<file path="src/rtl/sevenseg_pkg.sv">
// Shared seven-segment definitions: hex glyph table, segment bit order,
// scan FSM states and the active-level helper.
package sevenseg_pkg;

    typedef enum logic {
        ST_BLANK,
        ST_DISPLAY
    } scan_state_e;

    // Position of each segment inside seg[6:0]
    localparam int unsigned SEG_A_BIT = 6;
    localparam int unsigned SEG_B_BIT = 5;
    localparam int unsigned SEG_C_BIT = 4;
    localparam int unsigned SEG_D_BIT = 3;
    localparam int unsigned SEG_E_BIT = 2;
    localparam int unsigned SEG_F_BIT = 1;
    localparam int unsigned SEG_G_BIT = 0;

    localparam logic [6:0] SEG_0 = 7'h7E;
    localparam logic [6:0] SEG_1 = 7'h30;
    localparam logic [6:0] SEG_2 = 7'h6D;
    localparam logic [6:0] SEG_3 = 7'h79;
    localparam logic [6:0] SEG_4 = 7'h33;
    localparam logic [6:0] SEG_5 = 7'h5B;
    localparam logic [6:0] SEG_6 = 7'h5F;
    localparam logic [6:0] SEG_7 = 7'h70;
    localparam logic [6:0] SEG_8 = 7'h7F;
    localparam logic [6:0] SEG_9 = 7'h7B;
    localparam logic [6:0] SEG_A = 7'h77;
    localparam logic [6:0] SEG_B = 7'h1F;
    localparam logic [6:0] SEG_C = 7'h4E;
    localparam logic [6:0] SEG_D = 7'h3D;
    localparam logic [6:0] SEG_E = 7'h4F;
    localparam logic [6:0] SEG_F = 7'h47;

    // Convert an active-high segment pattern to the board's drive level
    function automatic logic [6:0] seg_level(input logic [6:0] lit, input logic active_low);
        return active_low ? ~lit : lit;
    endfunction

endpackage

</file>
<file path="src/rtl/sevenseg_scan_if.sv">
// Display data and drive bundle between the controlling logic (master)
// and the scan driver (slave).
interface sevenseg_scan_if #(
    parameter int unsigned N_DIGITS = 4
);
    logic [4*N_DIGITS-1:0] value;
    logic [N_DIGITS-1:0]   dp_in;
    logic                  load;
    logic                  lz_en;
    logic [6:0]            seg;
    logic                  dp;
    logic [N_DIGITS-1:0]   dig_en;
    logic                  frame_start;

    modport master (
        output value, dp_in, load, lz_en,
        input  seg, dp, dig_en, frame_start
    );

    modport slave (
        input  value, dp_in, load, lz_en,
        output seg, dp, dig_en, frame_start
    );
endinterface

</file>
<file path="src/rtl/sevenseg_hex_dec.sv">
// Combinational 4-bit to seven-segment decoder, active-high output.
module sevenseg_hex_dec
    import sevenseg_pkg::*;
(
    input  logic [3:0] nibble,
    output logic [6:0] seg
);
    logic [6:0] lit;

    always_comb begin
        lit = '0;
        case (nibble)
            4'h0: lit = SEG_0;
            4'h1: lit = SEG_1;
            4'h2: lit = SEG_2;
            4'h3: lit = SEG_3;
            4'h4: lit = SEG_4;
            4'h5: lit = SEG_5;
            4'h6: lit = SEG_6;
            4'h7: lit = SEG_7;
            4'h8: lit = SEG_8;
            4'h9: lit = SEG_9;
            4'hA: lit = SEG_A;
            4'hB: lit = SEG_B;
            4'hC: lit = SEG_C;
            4'hD: lit = SEG_D;
            4'hE: lit = SEG_E;
            4'hF: lit = SEG_F;
            default: lit = '0;
        endcase
        seg = {lit[SEG_A_BIT], lit[SEG_B_BIT], lit[SEG_C_BIT], lit[SEG_D_BIT],
               lit[SEG_E_BIT], lit[SEG_F_BIT], lit[SEG_G_BIT]};
    end
endmodule

</file>
<file path="src/rtl/sevenseg_scan.sv">
// Time-multiplexed N-digit seven-segment driver with blank interval,
// tear-free double-buffered data and optional leading-zero suppression.
module sevenseg_scan
    import sevenseg_pkg::*;
#(
    parameter int unsigned N_DIGITS       = 4,
    parameter int unsigned CLK_DIV        = 50000,
    parameter int unsigned BLANK_CYCLES   = 500,
    parameter bit          SEG_ACTIVE_LOW = 1'b1,
    parameter bit          DIG_ACTIVE_LOW = 1'b1
) (
    input logic             clk,
    input logic             rst_n,
    sevenseg_scan_if.slave  bus
);
    localparam int unsigned CNT_W = (CLK_DIV > 1) ? $clog2(CLK_DIV) : 1;
    localparam int unsigned IDX_W = (N_DIGITS > 1) ? $clog2(N_DIGITS) : 1;
    localparam logic [CNT_W-1:0]    CNT_LAST = CNT_W'(CLK_DIV - 1);
    localparam logic [IDX_W-1:0]    IDX_LAST = IDX_W'(N_DIGITS - 1);
    localparam logic [N_DIGITS-1:0] DIG_OFF  = DIG_ACTIVE_LOW ? '1 : '0;

    logic [CNT_W-1:0]      cnt, cnt_next;
    logic [IDX_W-1:0]      idx;
    scan_state_e           state;
    logic [4*N_DIGITS-1:0] act_val, pend_val;
    logic [N_DIGITS-1:0]   act_dp, pend_dp;
    logic                  pend_valid;
    logic                  frame_wrap;
    logic [3:0]            nibble;
    logic [6:0]            dec_seg, seg_lit;
    logic [N_DIGITS-1:0]   lz_blank, sel;
    logic                  zero_above;

    sevenseg_hex_dec u_dec (
        .nibble (nibble),
        .seg    (dec_seg)
    );

    always_comb begin
        cnt_next   = (cnt == CNT_LAST) ? '0 : cnt + 1'b1;
        frame_wrap = (cnt == CNT_LAST) && (idx == IDX_LAST);
        nibble     = act_val[4*idx +: 4];
        sel        = '0;
        sel[idx]   = 1'b1;
        // Walk from the top digit down; a digit is blank while everything at or above it is zero
        zero_above = 1'b1;
        lz_blank   = '0;
        for (int unsigned k = 0; k < N_DIGITS; k++) begin
            zero_above = zero_above & (act_val[4*(N_DIGITS-1-k) +: 4] == 4'h0);
            lz_blank[N_DIGITS-1-k] = zero_above && (k != N_DIGITS - 1);
        end
        seg_lit = (bus.lz_en && lz_blank[idx]) ? '0 : dec_seg;
    end

    // state tracks the slot region of cnt; outputs are registered from it, one cycle behind
    always_ff @(posedge clk or negedge rst_n) begin
        if (!rst_n) begin
            cnt             <= '0;
            idx             <= '0;
            state           <= ST_BLANK;
            bus.seg         <= seg_level(7'h00, SEG_ACTIVE_LOW);
            bus.dp          <= SEG_ACTIVE_LOW;
            bus.dig_en      <= DIG_OFF;
            bus.frame_start <= 1'b0;
        end else begin
            cnt <= cnt_next;
            if (cnt == CNT_LAST) begin
                idx <= (idx == IDX_LAST) ? '0 : idx + 1'b1;
            end
            state           <= (32'(cnt_next) < BLANK_CYCLES) ? ST_BLANK : ST_DISPLAY;
            bus.frame_start <= (cnt == '0) && (idx == '0);
            case (state)
                ST_DISPLAY: begin
                    bus.dig_en <= sel ^ DIG_OFF;
                    bus.seg    <= seg_level(seg_lit, SEG_ACTIVE_LOW);
                    bus.dp     <= act_dp[idx] ^ SEG_ACTIVE_LOW;
                end
                default: begin
                    bus.dig_en <= DIG_OFF;
                    bus.seg    <= seg_level(7'h00, SEG_ACTIVE_LOW);
                    bus.dp     <= SEG_ACTIVE_LOW;
                end
            endcase
        end
    end

    // A load coinciding with the frame boundary lands in pending after the old pending moves out
    always_ff @(posedge clk or negedge rst_n) begin
        if (!rst_n) begin
            act_val    <= '0;
            act_dp     <= '0;
            pend_val   <= '0;
            pend_dp    <= '0;
            pend_valid <= 1'b0;
        end else begin
            if (frame_wrap && pend_valid) begin
                act_val <= pend_val;
                act_dp  <= pend_dp;
            end
            if (bus.load) begin
                pend_val   <= bus.value;
                pend_dp    <= bus.dp_in;
                pend_valid <= 1'b1;
            end else if (frame_wrap) begin
                pend_valid <= 1'b0;
            end
        end
    end
endmodule

</file>
<file path="src/flat_wrapper.sv">
// flat-port wrapper written by rule: the top's interface ports become plain ports
module sevenseg_scan_flat import sevenseg_pkg::*;
#(
    parameter int unsigned N_DIGITS       = 4,
    parameter int unsigned CLK_DIV        = 50000,
    parameter int unsigned BLANK_CYCLES   = 500,
    parameter bit          SEG_ACTIVE_LOW = 1'b1,
    parameter bit          DIG_ACTIVE_LOW = 1'b1
)
  (clk, rst_n, bus_value, bus_dp_in, bus_load, bus_lz_en, bus_seg, bus_dp, bus_dig_en, bus_frame_start);
  sevenseg_scan_if #(.N_DIGITS(N_DIGITS)) bus_i ();
  input logic clk;
  input logic rst_n;
  input wire logic [$bits(bus_i.value)-1:0] bus_value;
  input wire logic [$bits(bus_i.dp_in)-1:0] bus_dp_in;
  input wire logic [$bits(bus_i.load)-1:0] bus_load;
  input wire logic [$bits(bus_i.lz_en)-1:0] bus_lz_en;
  output wire logic [$bits(bus_i.seg)-1:0] bus_seg;
  output wire logic [$bits(bus_i.dp)-1:0] bus_dp;
  output wire logic [$bits(bus_i.dig_en)-1:0] bus_dig_en;
  output wire logic [$bits(bus_i.frame_start)-1:0] bus_frame_start;
  assign bus_i.value = bus_value;
  assign bus_i.dp_in = bus_dp_in;
  assign bus_i.load = bus_load;
  assign bus_i.lz_en = bus_lz_en;
  assign bus_seg = bus_i.seg;
  assign bus_dp = bus_i.dp;
  assign bus_dig_en = bus_i.dig_en;
  assign bus_frame_start = bus_i.frame_start;
  sevenseg_scan #(.N_DIGITS(N_DIGITS), .CLK_DIV(CLK_DIV), .BLANK_CYCLES(BLANK_CYCLES), .SEG_ACTIVE_LOW(SEG_ACTIVE_LOW), .DIG_ACTIVE_LOW(DIG_ACTIVE_LOW)) u_core (.clk(clk), .rst_n(rst_n), .bus(bus_i));
endmodule
</file>
<file path="config.mk">
export PLATFORM = asap7
export DESIGN_NAME = sevenseg_scan_flat
export DESIGN_NICKNAME = d
export VERILOG_FILES = /design/src/rtl/sevenseg_pkg.sv /design/src/rtl/sevenseg_scan_if.sv /design/src/rtl/sevenseg_hex_dec.sv /design/src/rtl/sevenseg_scan.sv /design/src/flat_wrapper.sv
export SDC_FILE = /design/constraint.sdc
export NUM_CORES = 1
export LEC_CHECK = 0
export ABC_CLOCK_PERIOD_IN_PS = 210
export BUFFER_PORTS_ARGS = -buffer_cell BUFx2_ASAP7_75t_R
export CORE_MARGIN = 1.5
export CORE_UTILIZATION = 25
export CORNER = BC
export CTS_CLUSTER_DIAMETER = 8
export DETAILED_ROUTE_END_ITERATION = 8
export PLACE_DENSITY_LB_ADDON = 0.1
export REMOVE_ABC_BUFFERS = 1
export SLEW_MARGIN = 25
export SYNTH_ARGS = -nofsm -noshare
export SYNTH_HDL_FRONTEND = slang
export SYNTH_HIERARCHICAL = 1
export SYNTH_MINIMUM_KEEP_SIZE = 0
export SYNTH_SLANG_ARGS = --single-unit
</file>
<file path="constraint.sdc">
# times in ps, capacitances in fF
create_clock -name clk -period 210 [get_ports clk]
set_input_delay 52.5 -clock clk [delete_from_list [all_inputs] [get_ports clk]]
set_output_delay 52.5 -clock clk [all_outputs]
set_load 2 [all_outputs]
</file>
==> metrics.cfg, run 1 <==
[sta]
worst_clock_skew_ps = 2.802
whs_ps = 14.49
drv_slew = 0
fin_crit_ps = 218.0
tightest_slew_ps = 89.59
fin_ws_ps = -8.024
rsz0062_at_grt = true
clock.fmax_mhz = 4587
setup_violations = 10
finalHoldViolations = 0
relSlewSlack = 0.7200
finalCritPeriodShare = 1.038

[detailed_routing]
ant_nets = 0
wl_m3_um = 496
drc_errors = 0
drt_iter0_drc = 58
wl_m2_um = 492
routed_wire_length_per_instance_um = 1.716
vias_per_cell = 5.647
num_vias = 3518
wl_um = 1069
wl_m4_um = 57
dr.pass1.iters = 2

[logic_synthesis]
ys_seq_area_frac = 0.5296
ys_types = 28
ys_top_cells_by_area = DFFASRHQNx1 53%, AO21x1 5.5%, NOR2x1 4.7%
synthCells = 344
ys.warnings.count = 34
yosysTopAreaCell = DFFASRHQNx1
yosysTopAreaCellShare = 0.5296
syn-mean-instance-area_um2 = 0.1519
synth_seq_cells = 73
syn_area_um2 = 52.26

[global_routing]
grtUsageTotal = 0.04428
grt_pass1_vias = 3335
grt_start_max_net_pins = 32
overflow = 0
grt_pass1_wl_um = 1721

[layout]
multi_input_area_um2 = 21.52
final-instance-count-excl-fill = 623
fillers = 1057
antenna_cells = 0
syn_to_final_growth_pct = 30.55
final_cell_area_um2 = 68.22
ff_latch_area_um2 = 27.67
layout.nets = 537
drive_gt1_frac = 0.3714

[placement]
placed_cell_area_um2 = 64.06
dp_hpwl_um = 763.8
numPortBuffers = 36
place_congestion = 0.5159
post-place-cells = 586
post-place-ws_ps = -11.14

[die]
die_area_um2 = 304.7
initial_core_util = 0.2533
ios = 37
die_h_um = 17.46
rows = 53
die_w_um = 17.46
core_um2 = 206.3

[power]
switching_share = 0.3064
seqPwrFrac = 0.469
pwr-share-clk = 0.453
switching_power_uw = 246.5
powerDensity_nw_per_um2 = 11800
p_int_uw = 558.2
power_frac_comb = 0.077
peakVddDrop_mv = 3.365
p_leak_nw = 41.10

[clock_tree]
numCtsBuffers = 9
cts_tree = done
clock_sinks = 73
insertion_delay_ps = 48
clock_path_buffers = 2
ctsHtreeMaxLevel = 3
root_buffer = BUFx4
clkTransAtPathRegs_ps = 18

[critical_path]
slowest_stage = DFFASRHQNx1
cp_cell_sequence = BUFx2 -> BUFx3 -> OA211x2 -> AO21x2 -> BUFx3 -> NAND2x1 -> OA211x2 -> AOI21x1 -> NAND2x1
endpoint_kind = flop
startpoint_type = flop
cp.arrival_ps = 253
cp_data_required_time_ps = 245
cp_max_fo = 6
worst_path_largest_cell_delay_ps = 55
path_class = reg2reg

[job]
maxCapViolCount = 0

[worst_hold_path]
hp-class = in2reg

[outcome]
outcome = finished with violations
failed_checks = negative setup slack

synthesized netlist by cell type:
library cell	number
XNOR2x2	3
OA211x2	13
OR4x1	13
INVx2	3
OR3x1	16
INVx1	31
BUFx2	14
OR5x1	2
AND3x1	7
AO21x1	33
AO32x1	1
INVx4	1
OAI21x1	7
BUFx6f	4
AOI21x1	12
AND4x1	3
AND5x1	5
XOR2x2	6
NAND2x1	26
NOR2x1	28
BUFx3	1
DFFASRHQNx1	73
AND2x2	18
OR2x2	6
MAJx2	1
OA21x2	15
TIEHIx1	1
OR3x2	1
metrics by stage:
step                total power [mW]  TNS [ps]  utilization
detailed placement            0.4510    -28.41       0.3105
CTS                           0.8152    -36.21       0.3247
global route                  0.8382    -213.6       0.3306
finish                        0.8047    -46.99       0.3306
floorplan                     0.4177     -1185            -
global placement              0.4508    -16.81       0.3105
final timing paths:
| kind | to | cells past startpoint | slack (ps) | startpoint |
|---|---|---|---|---|
| max | u_core/bus.seg[2]$_DFF_PN1_ | 9 | -8 | u_core/idx[0]$_DFFE_PN0P_ |
| min | u_core/pend_val[14]$_DFFE_PN0P_ | 2 | 14 | bus_value[14] |
| max reg2reg | u_core/bus.seg[2]$_DFF_PN1_ | 9 | -8 | u_core/idx[0]$_DFFE_PN0P_ |
| min reg2reg | u_core/act_dp[2]$_DFFE_PN0P_ | 1 | 39 | u_core/act_dp[2]$_DFFE_PN0P_ |
| max in group asynchronous | u_core/act_val[11]$_DFFE_PN0P_ | 2 | 135 | rst_n |
| min in group asynchronous | u_core/bus.frame_start$_DFF_PN0_ | 1 | 17 | rst_n |
layout make-up:
class | count | area share
Tie cell | 73 | 0.04680
Clock inverter | 4 | 0.004702
Tap cell | 106 | 0.04531
Sequential cell | 73 | 0.4056
Timing Repair Buffer | 104 | 0.1383
Timing Repair inverter | 1 | 0.0006412
Multi-Input combinational cell | 216 | 0.3155
Inverter | 35 | 0.02372
Clock buffer | 11 | 0.01945
metal layers:
layer / global-route usage / share of wire
M2: 0.1086 / 0.46
M3: 0.07949 / 0.46
M4: 0.01771 / 0.053
M5: 0.01205 / 0.021
M6: 0 / 0
M7: 0 / 0
sequential cells by signal, indices dropped and copies added, names as in the netlist:
signal / cells
u_core/act_val: 16
u_core/cnt: 16
u_core/pend_val: 16
u_core/bus.seg: 7
u_core/act_dp: 4
u_core/bus.dig_en: 4
u_core/pend_dp: 4
u_core/idx: 2
u_core/bus.dp: 1
u_core/bus.frame_start: 1
u_core/pend_valid: 1
u_core/state: 1
timing repair:
| action | CTS | global route |
|---|---|---|
| gates resized for setup | 12 | 8 |
| pin swaps | 7 | 2 |
| endpoints found under the setup margin | 7 | 28 |
| setup buffers | 6 | 9 |
| gates cloned | 4 | 3 |
| hold buffers | 0 | 0 |
worst max-delay path, delay by kind of cell, from the launching register on:
family,cells,cell delay [ps]
compound gates,4,74
buf+inv,3,56
flops,1,55
simple gates,2,19
cell families (layout without fill, tap and decap cells):
kind of cell    after synthesis  after routing  share of synthesized area
xor+xnor                      9              9                    0.02762
other cells                   1             73                  0.0008371
compound gates               81             81                     0.1582
fa+ha+maj                     1              1                   0.002511
simple gates                125            125                     0.2179
flops                        73             73                     0.5296
buf+inv                      54            155                    0.06334
cell usage in the layout (no fill, tap or decap), types with 7 or more instances in the layout:
cell type,Yosys,final
BUFx3,1,52
OR4x1,13,13
OR3x1,16,16
AO21x1,33,29
OA21x2,15,15
AND2x2,18,18
INVx1,31,32
AND3x1,7,7
OAI21x1,7,7
BUFx2,14,37
TIEHIx1,1,73
DFFASRHQNx1,73,73
BUFx4,0,9
OA211x2,13,13
NAND2x1,26,26
NOR2x1,28,27
AOI21x1,12,12
BUFx6f,4,15
power by group through the flow:
stage               combinational (mW)  clock, mW  sequential, mW
finish                          0.0623      0.365           0.378
global route                    0.0674      0.393           0.378
CTS                             0.0629      0.374           0.378
detailed placement              0.0627          0           0.388
global placement                0.0623          0           0.388
floorplan                       0.0304          0           0.387
(Power assumes the default switching activity.)
==> run 2, diff against run 1 <==
Settings changed: SYNTH_HIERARCHICAL 1 to default, SYNTH_MINIMUM_KEEP_SIZE 0 to default.
==> run 2 against run 1 <==
Compared with the run above:
- the run still ends with negative setup slack unresolved
- die area decreased by 1.5%
- via count is 6.6% lower
- sequential share of layout area increased by 1.9 points
- count of clock-buffer cells in the layout grew 2
- power rose by 5.9%
- combinational power up 1%
- area after synthesis down 1.8%
- wire length fell by 2.1%
- worst setup slack better by 1.3 ps
- clock skew shrank 0.12 ps
- critical endpoint is now u_core.state$_DFF_PN0_
==> metrics.cfg, run 2 <==
[outcome]
outcome = finished with violations
failed_checks = negative setup slack

[logic_synthesis]
syn-mean-instance-area_um2 = 0.1564
yosysTopAreaCellShare = 0.5395
synth_simple_gate_area_frac = 0.2121
synth-main-ff-cell = DFFASRHQNx1
ys_top_cells_by_area = DFFASRHQNx1 54%, AND2x2 5.8%, AO21x1 5.5%
yosys.area_share.adder = 0.002558
ys_types = 27
synth-xor-area-share = 0.04065
synth_seq_cells = 73
syn_area_um2 = 51.29
synth_compound_gate_area_share = 0.1558
ys.warnings.count = 1
synth_comb_area_leader = simple AND/OR/NAND/NOR gates
ys_seq_area_frac = 0.5395
synthCells = 328
yosysTopAreaCell = DFFASRHQNx1
synthArstFlopShare = 1.000
synth.top_cells.by_count = 73 x DFFASRHQNx1, 34 x AND2x2, 32 x AO21x1, 32 x INVx1, 27 x NOR2x1
synthMostInstantiatedCell = DFFASRHQNx1

[global_routing]
grt_pass1_wl_um = 1713
grt_start_max_net_pins = 25
grtUsageTotal = 0.04446
grt_pass1_vias = 3287
overflow = 0

[critical_path]
cp_data_required_time_ps = 253
path_class = reg2reg
cp.arrival_ps = 260
startpoint_type = flop
timing.rr.start = u_core.cnt[6]$_DFF_PN0_
cp_max_fo = 6
r2r-end = u_core.state$_DFF_PN0_
endpoint_kind = flop
r2r_slack_ps = -7
r2r_cells = 6

[sta]
rsz0062_at_grt = true
whs_ps = 14.61
worst_clock_skew_ps = 2.678
fin_ws_ps = -6.758
relSlewSlack = 0.6981
fin_crit_ps = 216.8
finalCritPeriodShare = 1.032
finalHoldViolations = 0
tightest_slew_ps = 96.60
clock.fmax_mhz = 4613
drv_slew = 0
fin_tns_setup_ps = -66.86
setup_violations = 21

[power]
p_leak_nw = 36.33
powerDensity_nw_per_um2 = 13070
power_uw = 852.0
peakVddDrop_mv = 3.648

[detailed_routing]
num_vias = 3286
dr.pass1.iters = 4
drc_errors = 0
wl_m3_um = 497
drt_iter0_drc = 64
routed_wire_length_per_instance_um = 1.790
ant_nets = 0
wl_m2_um = 466
wl_m4_um = 52
wl_um = 1047
vias_per_cell = 5.617

[worst_hold_path]
min_to = u_core.pend_val[0]$_DFFE_PN0P_
hp-class = in2reg
hold-path-cell-count = 2
hp-start = bus_value[0]

[layout]
final_cell_area_um2 = 65.20
final-instance-count-excl-fill = 585
layout.nets = 500
multi_input_area_um2 = 21.08
antenna_cells = 0
ff_latch_area_um2 = 27.67
drive_gt1_frac = 0.3410
final_cell_mix = 73 x DFFASRHQNx1, 73 x TIEHIx1, 36 x BUFx2
fillers = 1006
syn_to_final_growth_pct = 27.12
top_regs = u_core.act_val: 16 flops, u_core.cnt: 16 flops, u_core.pend_val: 16 flops

[die]
core_um2 = 200.9
die_h_um = 17.32
die_area_um2 = 300.1
die_w_um = 17.32
initial_core_util = 0.2553
ios = 37
rows = 52

[placement]
dp_hpwl_um = 781.1
numPortBuffers = 36
place_congestion = 0.5314
placed_cell_area_um2 = 63.00
post-place-cells = 567

[clock_tree]
cts_tree = done
ctsHtreeMaxLevel = 3
clkTransAtPathRegs_ps = 18
clock_sinks = 73
numCtsBuffers = 9
insertion_delay_ps = 47
clock_path_buffers = 2
root_buffer = BUFx4
hold_buffers = 0

[job]
maxCapViolCount = 0

==> run 2: metal layers <==
layer / GRT usage / part of all wire / up-vias
M2: 0.1065 / 0.45 / 1833
M6: 0 / 0 / 0
M4: 0.01267 / 0.050 / 29
M7: 0 / 0 / -
M5: 0.01613 / 0.030 / 0
M1: - / - / 1322
M3: 0.08301 / 0.47 / 102
==> run 2: how the worst max path moves through the flow <==
stage,start,to,slack [ps],depth (start not counted)
after floorplan,u_core.idx[0]$_DFFE_PN0P_,u_core.bus.seg[1]$_DFF_PN1_,-46,6
after global placement,u_core.cnt[6]$_DFF_PN0_,u_core.state$_DFF_PN0_,-5,6
after detailed placement,u_core.cnt[6]$_DFF_PN0_,u_core.state$_DFF_PN0_,-7,6
after CTS,u_core.cnt[6]$_DFF_PN0_,u_core.state$_DFF_PN0_,-6,6
after global routing,u_core.cnt[7]$_DFF_PN0_,u_core.act_val[6]$_DFFE_PN0P_,-13,9
final,u_core.cnt[6]$_DFF_PN0_,u_core.state$_DFF_PN0_,-7,6
==> run 2: what timing repair did <==
item | CTS | global route
setup buffers | 1 | 0
resized for setup | 0 | 2
endpoints found under the setup margin | 21 | 21
pin swaps | 6 | 2
gates cloned | 0 | 1
==> run 2: cell families after synthesis <==
logic type,Yosys count
AO/OA/AOI/OAI,75
XOR/XNOR,13
adder cells (fa/ha/maj),1
buffers and inverters,46
flip-flops,73
other,1
AND/OR/NAND/NOR,119
==> run 2: metrics by stage <==
stage,util,worst slack [ps]
after global placement,0.3136,-5.269
after floorplan,-,-46.29
final,0.3245,-6.758
after detailed placement,0.3136,-6.878
after CTS,0.3238,-6.286
after global routing,0.3245,-12.83
==> run 2: power breakdown <==
part	internal, mW	switching, mW
clock network	0.216	0.192
registers	0.368	0.0129
logic	0.0245	0.0383
total	0.609	0.243
==> run 2: critical path, cell delays in order (launching register included) <==
cell and delay [ps]:
DFFASRHQNx1 57, OR4x1 37, OR3x2 30, OR2x2 20
XOR2x2 20, OR4x1 23, OR3x2 24
==> run 2: layout make-up <==
class / instances / area share
Clock buffer: 13 / 0.02661
Timing Repair Buffer: 79 / 0.1051
Clock inverter: 3 / 0.003578
Inverter: 32 / 0.02147
Multi-Input combinational cell: 208 / 0.3233
Sequential cell: 73 / 0.4244
Tie cell: 73 / 0.04897
Tap cell: 104 / 0.04651
